==> src/rtl/ide_sector_ctrl.sv <==
// Single-sector LBA28 PIO read/write sequencer. Drives an IDE register-cycle
// engine one access at a time and moves 256 words to/from a sector buffer.
module ide_sector_ctrl #(
    parameter int unsigned POLL_LIMIT = 65535
) (
    input  logic        clk,
    input  logic        reset,
    input  logic        start,
    input  logic        wr,
    input  logic [27:0] lba,
    output logic        busy,
    output logic        done,
    output logic        err,
    output logic [7:0]  buf_addr,
    input  logic [15:0] buf_rd_data,
    output logic [15:0] buf_wr_data,
    output logic        buf_we,
    output logic        ata_rd,
    output logic        ata_wr,
    output logic [4:0]  ata_addr,
    output logic [15:0] ata_in,
    input  logic [15:0] ata_out,
    input  logic        ata_done
);
    localparam int unsigned PW = (POLL_LIMIT > 1) ? $clog2(POLL_LIMIT + 1) : 1;
    localparam logic [PW-1:0] POLL_MAX = PW'(POLL_LIMIT);

    localparam logic [4:0] A_DATA   = 5'h10;
    localparam logic [4:0] A_SECCNT = 5'h12;
    localparam logic [4:0] A_LBA0   = 5'h13;
    localparam logic [4:0] A_LBA1   = 5'h14;
    localparam logic [4:0] A_LBA2   = 5'h15;
    localparam logic [4:0] A_DRVHD  = 5'h16;
    localparam logic [4:0] A_STATUS = 5'h17;

    typedef enum logic [2:0] {
        S_IDLE, S_WAIT_RDY, S_SETUP, S_WAIT_DRQ, S_XFER, S_WAIT_END, S_FINISH
    } state_t;

    state_t          state_q, state_d;
    logic            wr_mode_q, wr_mode_d;
    logic [27:0]     lba_q, lba_d;
    logic            busy_q, busy_d;
    logic            done_q, done_d;
    logic            err_q, err_d;
    logic [7:0]      buf_addr_q, buf_addr_d;
    logic [15:0]     buf_wr_data_q, buf_wr_data_d;
    logic            buf_we_q, buf_we_d;
    logic            ata_rd_q, ata_rd_d;
    logic            ata_wr_q, ata_wr_d;
    logic [4:0]      ata_addr_q, ata_addr_d;
    logic [15:0]     ata_in_q, ata_in_d;
    logic [PW-1:0]   poll_q, poll_d;
    logic [2:0]      step_q, step_d;
    logic            gap_q, gap_d;

    logic            acc_active, acc_done, can_issue;
    logic [PW-1:0]   poll_next;
    logic            poll_hit, poll_state, poll_more, fail;
    logic            st_bsy, st_drq, st_err;
    logic [4:0]      setup_addr;
    logic [15:0]     setup_data;

    // gap_q is set once the strobes have been low for a full cycle; issuing only
    // then gives the engine two idle cycles between accesses.
    assign acc_active = ata_rd_q | ata_wr_q;
    assign acc_done   = acc_active & ata_done;
    assign can_issue  = ~acc_active & gap_q;
    assign poll_next  = poll_q + PW'(1);
    assign poll_hit   = (poll_next == POLL_MAX);
    assign st_bsy     = ata_out[7];
    assign st_drq     = ata_out[3];
    assign st_err     = ata_out[0];
    assign poll_state = (state_q == S_WAIT_RDY) || (state_q == S_WAIT_DRQ) ||
                        (state_q == S_WAIT_END);

    always_comb begin
        setup_addr = A_STATUS;
        setup_data = wr_mode_q ? 16'h0030 : 16'h0020;
        case (step_q)
            3'd0: begin setup_addr = A_SECCNT; setup_data = 16'h0001; end
            3'd1: begin setup_addr = A_LBA0;   setup_data = {8'h00, lba_q[7:0]}; end
            3'd2: begin setup_addr = A_LBA1;   setup_data = {8'h00, lba_q[15:8]}; end
            3'd3: begin setup_addr = A_LBA2;   setup_data = {8'h00, lba_q[23:16]}; end
            3'd4: begin setup_addr = A_DRVHD;  setup_data = {8'h00, 4'hE, lba_q[27:24]}; end
            default: ;
        endcase
    end

    always_comb begin
        state_d       = state_q;
        wr_mode_d     = wr_mode_q;
        lba_d         = lba_q;
        busy_d        = busy_q;
        done_d        = 1'b0;
        err_d         = 1'b0;
        buf_addr_d    = buf_addr_q;
        buf_wr_data_d = buf_wr_data_q;
        buf_we_d      = 1'b0;
        ata_rd_d      = ata_rd_q;
        ata_wr_d      = ata_wr_q;
        ata_addr_d    = ata_addr_q;
        ata_in_d      = ata_in_q;
        poll_d        = poll_q;
        step_d        = step_q;
        gap_d         = ~acc_active;
        poll_more     = 1'b0;
        fail          = 1'b0;

        if (acc_done) begin
            ata_rd_d = 1'b0;
            ata_wr_d = 1'b0;
        end
        // Read path advances the index after the store strobe has used it.
        if (buf_we_q) buf_addr_d = buf_addr_q + 8'd1;
        if (poll_state && can_issue) begin
            ata_rd_d   = 1'b1;
            ata_addr_d = A_STATUS;
            ata_in_d   = 16'h0000;
        end

        case (state_q)
            S_IDLE: if (start) begin
                wr_mode_d = wr;
                lba_d     = lba;
                busy_d    = 1'b1;
                poll_d    = '0;
                state_d   = S_WAIT_RDY;
            end
            S_WAIT_RDY: if (acc_done) begin
                if (!st_bsy) begin
                    state_d = S_SETUP;
                    step_d  = 3'd0;
                end else poll_more = 1'b1;
            end
            S_SETUP: begin
                if (can_issue) begin
                    ata_wr_d   = 1'b1;
                    ata_addr_d = setup_addr;
                    ata_in_d   = setup_data;
                end
                if (acc_done) begin
                    if (step_q == 3'd5) begin
                        state_d = S_WAIT_DRQ;
                        poll_d  = '0;
                    end else step_d = step_q + 3'd1;
                end
            end
            S_WAIT_DRQ: if (acc_done) begin
                if (!st_bsy && st_err) fail = 1'b1;
                else if (!st_bsy && st_drq) begin
                    state_d    = S_XFER;
                    buf_addr_d = 8'd0;
                end else poll_more = 1'b1;
            end
            S_XFER: begin
                if (can_issue) begin
                    ata_rd_d   = ~wr_mode_q;
                    ata_wr_d   = wr_mode_q;
                    ata_addr_d = A_DATA;
                    ata_in_d   = wr_mode_q ? buf_rd_data : 16'h0000;
                end
                if (acc_done) begin
                    if (!wr_mode_q) begin
                        buf_we_d      = 1'b1;
                        buf_wr_data_d = ata_out;
                        if (buf_addr_q == 8'd255) state_d = S_FINISH;
                    end else if (buf_addr_q == 8'd255) begin
                        state_d = S_WAIT_END;
                        poll_d  = '0;
                    end else buf_addr_d = buf_addr_q + 8'd1;
                end
            end
            S_WAIT_END: if (acc_done) begin
                if (st_bsy) poll_more = 1'b1;
                else if (st_err) fail = 1'b1;
                else state_d = S_FINISH;
            end
            S_FINISH: begin
                done_d  = 1'b1;
                busy_d  = 1'b0;
                state_d = S_IDLE;
            end
            default: state_d = S_IDLE;
        endcase

        if (poll_more) begin
            if (poll_hit) fail = 1'b1;
            else poll_d = poll_next;
        end
        // Every error is decided on an ata_done, so no access is outstanding.
        if (fail) begin
            state_d = S_IDLE;
            err_d   = 1'b1;
            busy_d  = 1'b0;
        end
    end

    always_ff @(posedge clk) begin
        if (reset) begin
            state_q       <= S_IDLE;
            wr_mode_q     <= 1'b0;
            lba_q         <= '0;
            busy_q        <= 1'b0;
            done_q        <= 1'b0;
            err_q         <= 1'b0;
            buf_addr_q    <= '0;
            buf_wr_data_q <= '0;
            buf_we_q      <= 1'b0;
            ata_rd_q      <= 1'b0;
            ata_wr_q      <= 1'b0;
            ata_addr_q    <= '0;
            ata_in_q      <= '0;
            poll_q        <= '0;
            step_q        <= '0;
            gap_q         <= 1'b0;
        end else begin
            state_q       <= state_d;
            wr_mode_q     <= wr_mode_d;
            lba_q         <= lba_d;
            busy_q        <= busy_d;
            done_q        <= done_d;
            err_q         <= err_d;
            buf_addr_q    <= buf_addr_d;
            buf_wr_data_q <= buf_wr_data_d;
            buf_we_q      <= buf_we_d;
            ata_rd_q      <= ata_rd_d;
            ata_wr_q      <= ata_wr_d;
            ata_addr_q    <= ata_addr_d;
            ata_in_q      <= ata_in_d;
            poll_q        <= poll_d;
            step_q        <= step_d;
            gap_q         <= gap_d;
        end
    end

    assign busy        = busy_q;
    assign done        = done_q;
    assign err         = err_q;
    assign buf_addr    = buf_addr_q;
    assign buf_wr_data = buf_wr_data_q;
    assign buf_we      = buf_we_q;
    assign ata_rd      = ata_rd_q;
    assign ata_wr      = ata_wr_q;
    assign ata_addr    = ata_addr_q;
    assign ata_in      = ata_in_q;
endmodule

==> config.mk <==
export PLATFORM = asap7
export DESIGN_NAME = ide_sector_ctrl
export DESIGN_NICKNAME = d
export VERILOG_FILES = /design/src/rtl/ide_sector_ctrl.sv
export SDC_FILE = /design/constraint.sdc
export NUM_CORES = 1
export LEC_CHECK = 0
export ABC_AREA = 1
export BUFFER_PORTS_ARGS = -buffer_cell BUFx2_ASAP7_75t_R
export CORE_ASPECT_RATIO = 0.8
export CORE_MARGIN = 0.75
export CORE_UTILIZATION = 45
export CORNER = BC
export CTS_CLUSTER_DIAMETER = 30
export CTS_CLUSTER_SIZE = 25
export DETAILED_ROUTE_END_ITERATION = 8
export PLACE_DENSITY_LB_ADDON = 0.25
export SKIP_LAST_GASP = 1
export SYNTH_ARGS = -nofsm -noshare
export SYNTH_HDL_FRONTEND = slang
export SYNTH_SLANG_ARGS = --single-unit
==> constraint.sdc <==
# times in ps, capacitances in fF
create_clock -name clk -period 351 [get_ports clk]
set_input_delay 35.1 -clock clk [delete_from_list [all_inputs] [get_ports clk]]
set_output_delay 35.1 -clock clk [all_outputs]
set_load 1 [all_outputs]
Yosys cells after proc, flatten, opt, wreduce, memory -nomap -nowiden
Cells that the tools add are included.
{ "word_totals": {"inputBits": 65, "output_inout_bits": 51, "regBits": 103} }
{ "op_classes": {"add_sub_neg": 3, "muxes": 77, "bitwise_logic": 7, "n_reduce_logical": 18, "n_eq_ne": 27} }
{ "op_table": {"columns": ["op", "count"], "rows": [
  ["$mux 16", 12],
  ["$mux 3", 19],
  ["$mux 8", 7],
  ["$pmux 16 s3", 1],
  ["$pmux 8 s5", 1],
  ["$pmux 16 s2", 1],
  ["$ne 2x2->1 const B", 13],
  ["$mux 1", 23],
  ["$mux 5", 4],
  ["$pmux 3 s6", 1],
  ["$add 16x1->16 const B", 1],
  ["$eq 16x16->1 const B", 1],
  ["$pmux 8 s2", 1],
  ["$eq 3x3->1 const B", 5],
  ["$pmux 3 s5", 1],
  ["$reduce_and 13->1", 1],
  ["$eq 3x2->1 const B", 4],
  ["$pmux 5 s2", 1],
  ["$add 8x1->8 const B", 1],
  ["$eq 8x8->1 const B", 1],
  ["$pmux 1 s2", 4],
  ["$eq 3x1->1 const B", 2],
  ["$logic_not 3->1", 2],
  ["$pmux 3 s2", 1],
  ["14 further kinds", 24]
]} }

Logic depth before layout (Yosys ltp)
Gate-level depths: netlist of the first run.
{ "logic_depth": {"ltp_word": 8, "ltp_mapped": 13} }

Worst setup path after synthesis of the first run
No wires, ideal clock.
{ "synth_timing": {"path_type": "reg2reg", "from": "register poll_q[1]", "to": "register poll_q[10]", "period_less_slack_ps": 244.8, "setup_ps": 15.3, "path_buffers": 1, "t_required_ps": 335.7, "arrival_time_ps": 229.4, "path_stages_with_launch": 12, "setup_slack_ps": 106.2, "path_cell_list": "DFFHQNx1 -> NOR2x2 -> NAND2x2 -> NOR2x2 -> AOI21x1 -> NOR2x2 -> NAND2x2 -> NOR3x1 -> AOI21x1 -> BUFx6f -> OAI21x1 -> NOR2x2"} }
{ "synth_between": {"elab_chain_len": 4} }
{ "synth_lines": {"columns": ["item", "line", "source"], "rows": [
  ["start: declaration", "53", "logic [PW-1:0] poll_q, poll_d;"],
  ["start signal: assignment", "231", "poll_q <= poll_d;"],
  ["$add 16x1->16 *", "69", "assign poll_next = poll_q + PW'(1);"],
  ["$eq 16x16->1", "70", "assign poll_hit = (poll_next == POLL_MAX);"],
  ["$mux 16 *", "188", "if (poll_hit) fail = 1'b1;"],
  ["$mux 16 *", "187", "if (poll_more) begin"]
]} }
Mark *: on every way between the ends. The rest lies on a longest branch, timed or not.
A chain may end at the register's enable or synchronous reset.

Worst setup path after layout of the first run
{ "layout_timing": {"from": "register state_q[2]", "to": "register buf_wr_data_q[0] (netlist: buf_wr_data[0])"} }
{ "layout_between": {"elab_chain_len": 2} }
{ "layout_lines": {"columns": ["item", "line", "source"], "rows": [
  ["start: declaration", "40", "state_t state_q, state_d;"],
  ["start signal: assignment", "218", "state_q <= state_d;"],
  ["$eq 3x3->1", "122", "case (state_q)"],
  ["$reduce_and 3->1 (no source line)", null, null],
  ["end signal: assignment", "225", "buf_wr_data_q <= buf_wr_data_d;"],
  ["end: declaration", "47", "logic [15:0] buf_wr_data_q, buf_wr_data_d;"]
]} }
No other way between the ends.

==> results of run 1 <==
layer usage:
| layer | GRT usage | part of all wire | vias to the layer above |
|---|---|---|---|
| M7 | 0 | 0 | - |
| M5 | 0.0236 | 0.031 | 0 |
| M2 | 0.206 | 0.39 | 3275 |
| M6 | 0 | 0 | 0 |
| M3 | 0.180 | 0.50 | 314 |
| M4 | 0.0303 | 0.081 | 86 |
| M1 | - | - | 2537 |
synthesized netlist by cell type, types with 2 or more instances:
cell,n,share of area
NAND2x2,5,0.0086
NOR3x1,7,0.013
AOI21x1,32,0.044
AO22x1,14,0.022
NAND2x1,69,0.072
DFFHQNx1,103,0.36
AO21x1,25,0.026
BUFx6f,2,0.0035
OR4x1,2,0.0024
NOR2x1,49,0.051
BUFx4f,3,0.0041
INVx3,2,0.0017
XOR2x2,12,0.023
AND3x1,21,0.022
INVx1,124,0.064
INVx2,2,0.0014
BUFx2,26,0.022
NAND3x1,11,0.021
NOR2x2,16,0.028
BUFx3,3,0.0031
AO32x1,14,0.019
AND4x1,2,0.0024
OA211x2,35,0.048
OAI21x1,24,0.033
OA21x2,58,0.070
AND2x2,20,0.021
report_power, final:
part | internal [mW] | switching [mW] | total (mW)
registers | 0.527 | 0.0453 | 0.572
clock network | 0.134 | 0.168 | 0.302
logic | 0.163 | 0.206 | 0.369
repair_timing:
action / in CTS / in global routing
endpoints found under the hold margin: 32 / 17
endpoints found under the setup margin: 0 / 0
hold buffers: 32 / 17
worst reg2reg max path: cells and delay by family, from the launching register on:
| kind | cells | stage delay (ps) |
|---|---|---|
| AOI/OAI and AO/OA | 2 | 41 |
| buffers and inverters | 2 | 81 |
| DFF | 1 | 59 |
| and+or+nand+nor | 2 | 100 |
metrics by stage:
stage,instances,hold slack [ps]
5_1_grt,931,0.478
3_5_place_dp,866,41.4
2_1_floorplan,691,39.9
3_3_place_gp,866,41.4
6_report,931,3.40
4_1_cts,914,0.0568
state kept, by name, summed over array words and instances, names as in the netlist, 3 cells and up:
| register | count |
|---|---|
| ata_in | 16 |
| buf_wr_data | 16 |
| lba_q | 28 |
| buf_addr | 8 |
| ata_addr | 5 |
| state_q | 3 |
| step_q | 3 |
| poll_q | 16 |
cell families after synthesis:
logic type             Yosys count  share of synthesized area
AND/OR/NAND/NOR                205                      0.244
XOR/XNOR                        14                     0.0268
buffers and inverters          164                      0.105
flip-flops                     103                      0.356
AO/OA/AOI/OAI                  205                      0.269
cells in the final DEF (no fill, tap or decap), drive strengths merged:
cell type,n
BUF,182
OAI22,1
OAI21,24
NOR3,7
AO32,14
AND2,20
AO21,25
DFFHQN,103
AND4,2
AOI22,1
NOR2,65
AO22,14
NAND2,74
OR4,2
CKINVDC,3
AND3,21
OR2,1
AOI21,32
OA211,35
OR5,1
NAND3,11
INV,129
XNOR2,1
OA21,58
OR3,1
XOR2,13
AOI211,1
area by class of cell:
class	instances	share of cell area
clock buffers	12	0.0168
clock inverters	4	0.0107
inverters	128	0.0575
multi-input cells	424	0.459
flip-flops and latches	103	0.303
well taps	90	0.0265
repair buffers	170	0.126
final timing paths:
check / from / end / depth (start not counted)
setup / recovery: state_q[2]$_SDFFE_PP0P_ / buf_wr_data[0]$_SDFFE_PP0P_ / 6
hold / removal: lba[17] / lba_q[17]$_SDFFE_PP0P_ / 2
setup reg to reg: state_q[2]$_SDFFE_PP0P_ / buf_wr_data[0]$_SDFFE_PP0P_ / 6
hold reg to reg: ata_addr[3]$_SDFF_PP0_ / ata_addr[3]$_SDFF_PP0_ / 2
==> summary.txt, run 1 <==
Worst setup path
  – WS Path Type: register to register
  – Reg2Reg Setup Slack: between 60 and 70 ps
  – Worst path cell trace: INVx3 -> AND3x1 -> AND3x1 -> INVx1 -> OA21x2 -> OA21x2
  – Buf/Inv on CP: 2
  – Slowest cell on the critical path: DFFHQNx1
  – WP data required: 401 ps
  – Setup crit start kind: register
  – Crit-path max cell delay: roughly 59 ps
  – Worst EP arrival: 333 ps
  – Top cell family by delay on the critical path: simple AND/OR/NAND/NOR gates
  – Crit Path Max Fanout: 17
  – CP Capture Type: register

Timing
  – Setup Skew: between 4 and 5 ps
  – Max Slew Vio Count: 0
  – Fin. Hold Viols: 0
  – TNS Setup: 0 ps
  – Worst setup margin: about 68 ps
  – Headroom to the max-slew limit: 0.606
  – Final setup fails: 0
  – Final Critical Period: around 280 ps
  – Max Freq: 3.53 GHz
  – Unrepaired setup endpoints after global routing: false
  – Final clock period utilization by the worst path: 0.807
  – Worst Tran Pin Value: approximately 130 ps

Die
  – Core area: approximately 190 µm²
  – Site Rows: 45
  – Die Ht: roughly 14 µm
  – Starting Density: 0.454
  – Io pins: 116
  – Die ar.: 231 µm²
  – Die X: 16.8 µm

Routing
  – DRT Wirelength: approximately 1.7 mm
  – DR pass1 iterations: 4
  – M2 wire length: roughly 660 µm
  – Final ANT Viol Nets: 0
  – M4 wire length: roughly 140 µm
  – M3 wire len: about 840 µm
  – Wire per inst: ~1.8 µm
  – 1st-iter DRT viols: between 70 and 80
  – Drt drc: 0
  – Vias: approximately 6,200
  – Avg Vias per Cell: 6.67

Clock tree
  – Clk sinks: about 100
  – Worst-path clk slew: about 24 ps
  – H-tree Lvls: 3
  – CTS max path bufs: 2
  – CTS Buf Count: 9
  – Post_cts resized: 0
  – CTS tree: done
  – Post-CTS setup buffers: 0
  – Clock latency on the worst-skew pair: approximately 52 ps
  – Clk root buf: BUFx4

Global routing
  – First-pass GRT wire length: between 2 and 3 mm
  – Vias in the first global route: between 5,000 and 6,000
  – Total global-route track usage: 0.0906
  – Largest net degree at the start of global routing: 39
  – GRT overflow: 0

Placed design
  – IO Port Bufs: approximately 120
  – GP Congestion: 0.545
  – Hpwl dp: approximately 1.3 mm
  – Post-DP Area: between 90 and 100 µm²
  – Place WS: ~71 ps

Hold path
  – Worst hold path type: input port to register

Logic synthesis
  – Commonest register cell after synthesis: DFFHQNx1
  – Synthesized flop and latch total: 103
  – Gate Count Post-Synth: 691
  – Post-synthesis average cell area: 0.122 µm²
  – Library cells used by synthesis: 36
  – Register area share after synthesis: 0.356
  – Ys async rst share: 0
  – Mapped cell area: 84.4 µm²
  – Mapped Nets: between 700 and 800
  – Yosys warns: 1

Finish
  – Filler cells: between 900 and 1,000
  – Post-route cell area: a little under 100 µm²
  – Area growth syn-to-layout: 17.5%
  – Layout Utilization: 0.534
  – Register Area: approximately 30 µm²
  – Final nets: about 900
  – Area of the multi-input gates: around 46 µm²
  – Share of cells above drive strength 1: 0.404
  – N_diodes: 0

Power and ir drop
  – VDD IR max: ~4 mV
  – Pwr dens: 12,500 nW/µm²
  – Power, Total: about 1.2 mW
  – Lkg Pwr: between 60 and 70 nW

Outcome
  – Status: finished clean

Job
  – Max-Cap Viols: 0
No activity file was read; power rests on OpenSTA's default activity.
==> inputs of run 2 (changes only) <==
- clock period: 351 -> 270 ps (I/O delays scaled with it)
==> run 2 against run 1 <==
- clock skew grew 0.22 ps
- power rose by 26%
- wire length up 3.3%
- sequential power increased by 30%
- fmax increased by 12%
- critical path type unchanged
- highest routed layer unchanged
==> summary.txt, run 2 (same netlist as run 1, synthesis figures left out) <==
Outcome
  – Status: finished clean (unchanged)

Clock tree
  – CTS max path bufs: 2 (unchanged)
  – CTS Buf Count: 9 (unchanged)
  – Post-CTS setup buffers: 0 (unchanged)
  – Clk root buf: BUFx4 (unchanged)
  – Post_cts resized: 0 (unchanged)
  – CTS tree: done (unchanged)
  – Clock latency on the worst-skew pair: 52 ps (about the same)
  – Hold Buf Count CTS: 74 (was 32)
  – Clk sinks: 103 (unchanged)
  – Worst-path clk slew: 25 ps (was 24 ps)
  – H-tree Lvls: 3 (unchanged)

Timing
  – Worst Tran Pin Value: 111 ps (was 126 ps)
  – Final Critical Period: 252 ps (was 283 ps)
  – Final setup fails: 0 (unchanged)
  – Max Slew Vio Count: 0 (unchanged)
  – Headroom to the max-slew limit: 0.654 (was 0.606)
  – TNS Setup: 0 ps (unchanged)
  – Fin. Hold Viols: 0 (unchanged)
  – Final clock period utilization by the worst path: 0.933 (was 0.807)
  – Unrepaired setup endpoints after global routing: false (unchanged)
  – Max Freq: 3.97 GHz (was 3.53 GHz)
  – Setup Skew: 4.26 ps (was 4.05 ps)

Worst setup path
  – WP data required: 313 ps (was 401 ps)
  – CP Capture Type: register (unchanged)
  – Worst EP arrival: 294 ps (was 333 ps)
  – Setup crit start kind: register (unchanged)
  – Crit Path Max Fanout: 12 (was 17)
  – WS Path Type: register to register (unchanged)

Power and ir drop
  – Pint: 1.01 mW (was 825 µW)
  – Clock network fraction of total power: 0.211 (was 0.243)
  – Switching share of power: 0.354 (was 0.337)
  – Flop pwr share: 0.473 (was 0.460)
  – Lkg Pwr: 64.8 nW (was 62.7 nW)
  – Combinational cell fraction of total power: 0.315 (was 0.297)
  – Pwr dens: 15,400 nW/µm² (was 12,500 nW/µm²)
  – Switching Power: 555 µW (was 419 µW)
  – VDD IR max: 4.49 mV (was 3.96 mV)

Finish
  – Most frequent cells in the layout: BUFx2 (192), INVx1 (123), DFFHQNx1 (103), NAND2x1 (68), OA21x2 (58) (was BUFx2 (165), INVx1 (123), DFFHQNx1 (103), NAND2x1 (68), OA21x2 (58))
  – Largest Register: lba_q (unchanged)
  – Number of flip-flops in the largest register: 28 (unchanged)
  – Commonest non-fill, non-tap cell in the layout: BUFx2 (unchanged)
  – Area growth syn-to-layout: 20.4% (was 17.5%)
  – N_diodes: 0 (unchanged)
  – Final nets: 940 (was 901)
  – Share of cells above drive strength 1: 0.431 (was 0.404)
  – Layout Utilization: 0.547 (was 0.534)

Routing
  – Final ANT Viol Nets: 0 (unchanged)
  – DRT Wirelength: 1.75 mm (was 1.69 mm)
  – 1st-iter DRT viols: 89 (was 77)
  – DR pass1 iterations: 3 (was 4)
  – Drt drc: 0 (unchanged)
  – Avg Vias per Cell: 6.65 (was 6.67)
  – Wire per inst: 1.80 µm (was 1.81 µm)
  – Vias: 6,452 (was 6,212)

Global routing
  – Total global-route track usage: 0.0944 (was 0.0906)
  – Largest net degree at the start of global routing: 56 (was 39)
  – GRT overflow: 0 (unchanged)
  – Vias in the first global route: 6,230 (was 5,957)
  – First-pass GRT wire length: 2.89 mm (was 2.74 mm)

Die
  – Die Ht: 13.7 µm (unchanged)
  – Starting Density: 0.454 (unchanged)
  – Die ar.: 231 µm² (unchanged)
  – Die X: 16.8 µm (unchanged)
  – Site Rows: 45 (unchanged)
  – Io pins: 116 (unchanged)
  – Core area: 186 µm² (unchanged)

Placed design
  – GP Congestion: 0.549 (was 0.545)
  – Hpwl dp: 1.32 mm (was 1.26 mm)
  – IO Port Bufs: 115 (unchanged)

Hold path
  – Worst hold path type: input port to register (unchanged)

Job
  – Max-Cap Viols: 0 (unchanged)
run 2: changes by cell type in the layout (fill, tap and decap cells not counted), sizes merged:
cell and delta:
BUF +36, INV +4, CKINVDC -1
run 2: routing by layer:
metal,global-route usage,wire [µm],up-vias
M4,0.0263,121,90
M1,-,-,2615
M7,0,0,-
M2,0.212,691,3414
M3,0.191,866,333
M5,0.0289,66,0
M6,0,0,0
run 2: power groups by stage:
| stage | Sequential (mW) | Combinational [mW] | Clock (mW) |
|---|---|---|---|
| after global placement | 0.767 | 0.466 | 0 |
| after global routing | 0.748 | 0.520 | 0.355 |
| after CTS | 0.743 | 0.495 | 0.338 |
| after floorplan | 0.748 | 0.415 | 0 |
| final | 0.742 | 0.495 | 0.331 |
| after detailed placement | 0.767 | 0.470 | 0 |
run 2: cell type report:
type                       instances  area, µm²
clock buffer                       9      0.919
clock inverter                     7       1.20
fill                             967       84.1
inverter                         128       5.70
multi-input combinational        424       45.5
sequential                       103       30.0
tap                               90       2.62
timing repair buffer             209       15.6
run 2: final timing paths:
path / start / end / slack (ps) / cells after the start
setup / recovery: poll_q[1]$_SDFF_PP0_ / poll_q[10]$_SDFF_PP0_ / 18 / 12
hold / removal: buf_rd_data[0] / ata_in[0]$_SDFF_PP0_ / 4 / 3
setup reg to reg: poll_q[1]$_SDFF_PP0_ / poll_q[10]$_SDFF_PP0_ / 18 / 12
hold reg to reg: ata_addr[3]$_SDFF_PP0_ / ata_addr[3]$_SDFF_PP0_ / 43 / 2
run 2: per-stage QoR:
stage                     instances  power, mW  hold WS, ps  instance area (µm²)  setup slack, ps
after CTS                       967       1.58        0.508                  101             18.9
after global routing            970       1.62        0.876                  102             7.98
after detailed placement        877       1.24         42.2                 93.9             18.8
after global placement          877       1.23         42.1                 93.9             23.8
final                           970       1.57         3.51                  102             18.2
after floorplan                 691       1.16         31.8                 84.4             25.2
run 2: worst max-delay path: stages (launching register included):
cell	delay, ps
DFFHQNx1	56
NOR2x2	21
NAND2x2	19
NOR2x2	18
XOR2x1	24
NOR2x2	13
INVx1	9
NOR2x1	9
NAND2x1	8
OAI21x1	9
BUFx3	26
NOR2x1	17
NOR2x2	8
==> inputs of run 3 (changes only) <==
- CORE_ASPECT_RATIO: 0.8 -> 0.7
==> run 3 against run 2 <==
- clock power is 15% higher
- final cell count decreased by 1.0%
- clock-buffer cell count grew 5
- largest cell class unchanged
- critical path type unchanged
- combinational power is 1% lower
- design area decreased by 0.43%
==> summary.txt, run 3 (same netlist as run 1, synthesis figures left out) <==
Outcome
  – Status: finished clean (unchanged)

Finish
  – Layout Utilization: 0.547 (about the same)
  – N_diodes: 0 (unchanged)
  – Number of flip-flops in the largest register: 28 (unchanged)
  – Area growth syn-to-layout: 19.9% (was 20.4%)
  – Largest Register: lba_q (unchanged)
  – Filler cells: 947 (was 967)
  – Share of cells above drive strength 1: 0.428 (was 0.431)
  – Commonest non-fill, non-tap cell in the layout: BUFx2 (unchanged)
  – Most frequent cells in the layout: BUFx2 (189), INVx1 (123), DFFHQNx1 (103), NAND2x1 (68), OA21x2 (58) (was BUFx2 (192), INVx1 (123), DFFHQNx1 (103), NAND2x1 (68), OA21x2 (58))
  – Final nets: 936 (was 940)

Routing
  – Avg Vias per Cell: 6.62 (was 6.65)
  – DR pass1 iterations: 4 (was 3)
  – M2 wire length: 754 µm (was 691 µm)
  – M3 wire len: 737 µm (was 866 µm)
  – M4 wire length: 182 µm (was 121 µm)
  – Final ANT Viol Nets: 0 (unchanged)
  – Drt drc: 0 (unchanged)
  – DRT Wirelength: 1.72 mm (was 1.75 mm)
  – Wire per inst: 1.79 µm (was 1.80 µm)
  – 1st-iter DRT viols: 144 (was 89)
  – Vias: 6,352 (was 6,452)

Job
  – Max-Cap Viols: 0 (unchanged)

Power and ir drop
  – Combinational cell fraction of total power: 0.303 (was 0.315)
  – VDD IR max: 6.65 mV (was 4.49 mV)
  – Lkg Pwr: 65.2 nW (was 64.8 nW)
  – Flop pwr share: 0.461 (was 0.473)
  – Pwr dens: 15,900 nW/µm² (was 15,400 nW/µm²)
  – Switching Power: 526 µW (was 555 µW)
  – Switching share of power: 0.327 (was 0.354)
  – Clock network fraction of total power: 0.236 (was 0.211)
  – Pint: 1.08 mW (was 1.01 mW)

Clock tree
  – Clock latency on the worst-skew pair: 51 ps (was 52 ps)
  – CTS tree: done (unchanged)
  – Post_cts resized: 0 (unchanged)
  – CTS max path bufs: 2 (unchanged)
  – Clk sinks: 103 (unchanged)
  – H-tree Lvls: 3 (unchanged)
  – Worst-path clk slew: 22 ps (was 25 ps)
  – CTS Buf Count: 9 (unchanged)
  – Clk root buf: BUFx4 (unchanged)

Timing
  – Setup Skew: 4.49 ps (was 4.26 ps)
  – WHS: 3.70 ps (was 3.51 ps)
  – Final Critical Period: 248 ps (was 252 ps)
  – Worst Tran Pin Value: 82.8 ps (was 111 ps)
  – TNS Setup: 0 ps (unchanged)
  – Unrepaired setup endpoints after global routing: false (unchanged)
  – Headroom to the max-slew limit: 0.741 (was 0.654)
  – Max Freq: 4.04 GHz (was 3.97 GHz)
  – Max Slew Vio Count: 0 (unchanged)
  – Final setup fails: 0 (unchanged)
  – Fin. Hold Viols: 0 (unchanged)
  – Final clock period utilization by the worst path: 0.918 (was 0.933)

Worst setup path
  – Slowest cell on the critical path: DFFHQNx1 (unchanged)
  – Worst EP arrival: 293 ps (was 294 ps)
  – Most Frequent Cell on Critical Path: NOR2x2 (unchanged)
  – WP data required: 315 ps (was 313 ps)
  – Top cell family by delay on the critical path: simple AND/OR/NAND/NOR gates (unchanged)
  – Crit Path Max Fanout: 12 (unchanged)
  – Path depth of the worst reg2reg path: 12 (unchanged)
  – Crit-path max cell delay: 54 ps (was 56 ps)
  – WP depth: 12 (unchanged)
  – Setup crit start kind: register (unchanged)
  – Buf/Inv on CP: 2 (unchanged)
  – Worst path cell trace: NOR2x2 -> NAND2x2 -> NOR2x2 -> XOR2x1 -> NOR2x2 -> INVx1 -> NOR2x1 -> NAND2x1 -> OAI21x1 -> BUFx3 -> NOR2x1 -> NOR2x2 (unchanged)
  – Reg2Reg Setup Slack: 22 ps (was 18 ps)
  – CP Capture Type: register (unchanged)
  – WS Path Type: register to register (unchanged)

Die
  – Site Rows: 42 (was 45)
  – Starting Density: 0.456 (was 0.454)
  – Die Ht: 13.0 µm (was 13.7 µm)
  – Io pins: 116 (unchanged)
  – Die ar.: 231 µm² (about the same)
  – Core area: 185 µm² (was 186 µm²)
  – Die X: 17.9 µm (was 16.8 µm)

Hold path
  – Worst hold path type: input port to register (unchanged)
  – WHS Path Cells: 3 (unchanged)

Placed design
  – Hpwl dp: 1.29 mm (was 1.32 mm)
  – IO Port Bufs: 115 (unchanged)
  – GP Congestion: 0.548 (was 0.549)

Global routing
  – GRT overflow: 0 (unchanged)
  – First-pass GRT wire length: 2.82 mm (was 2.89 mm)
  – Largest net degree at the start of global routing: 34 (was 56)
  – Vias in the first global route: 6,122 (was 6,230)
  – Total global-route track usage: 0.0935 (was 0.0944)
-- run 3: final cells by class --
type	count	area, µm²	area share
Clock buffer	14	1.85	0.0183
Timing Repair Buffer	205	15.4	0.152
Clock inverter	2	0.219	0.00216
Sequential cell	103	30.0	0.297
Multi-Input combinational cell	424	45.5	0.450
Tap cell	84	2.45	0.0242
Inverter	128	5.70	0.0563
-- run 3: metrics by stage --
stage	instance area [µm²]	setup slack, ps	power (mW)	instances
finish	101	22.3	1.61	960
global route	101	15.0	1.67	960
CTS	101	24.4	1.62	959
detailed placement	93.9	20.9	1.23	872
global placement	93.9	24.6	1.23	872
floorplan	84.4	25.2	1.16	691
-- run 3: metal layers --
| layer | vias to the layer above | part of all wire | global-route usage |
|---|---|---|---|
| M6 | 0 | 0 | 0 |
| M5 | 0 | 0.024 | 0.0211 |
| M2 | 3329 | 0.44 | 0.236 |
| M7 | - | 0 | 0 |
| M3 | 366 | 0.43 | 0.169 |
| M1 | 2606 | - | - |
| M4 | 51 | 0.11 | 0.0307 |
-- run 3: power by group through the flow --
stage	sequential [mW]	clock [mW]	combinational, mW
2_1_floorplan	0.748	0	0.415
3_3_place_gp	0.766	0	0.462
3_5_place_dp	0.767	0	0.465
4_1_cts	0.742	0.388	0.490
5_1_grt	0.747	0.404	0.515
6_report	0.742	0.380	0.489
-- run 3: final timing paths --
path,start,to
max,poll_q[0]$_SDFF_PP0_,poll_q[6]$_SDFF_PP0_
min,buf_rd_data[15],ata_in[15]$_SDFF_PP0_
max reg2reg,poll_q[0]$_SDFF_PP0_,poll_q[6]$_SDFF_PP0_
min reg2reg,ata_addr[3]$_SDFF_PP0_,ata_addr[3]$_SDFF_PP0_
-- run 3: timing repair --
item	CTS	global route
setup buffers	0	0
hold buffers	71	1
hold endpoints to repair	52	1
endpoints found under the setup margin	0	0
-- run 3: worst min-delay path, cell delays in order --
cell and delay, ps:
BUFx2 11, AO22x1 14, AND2x2 14
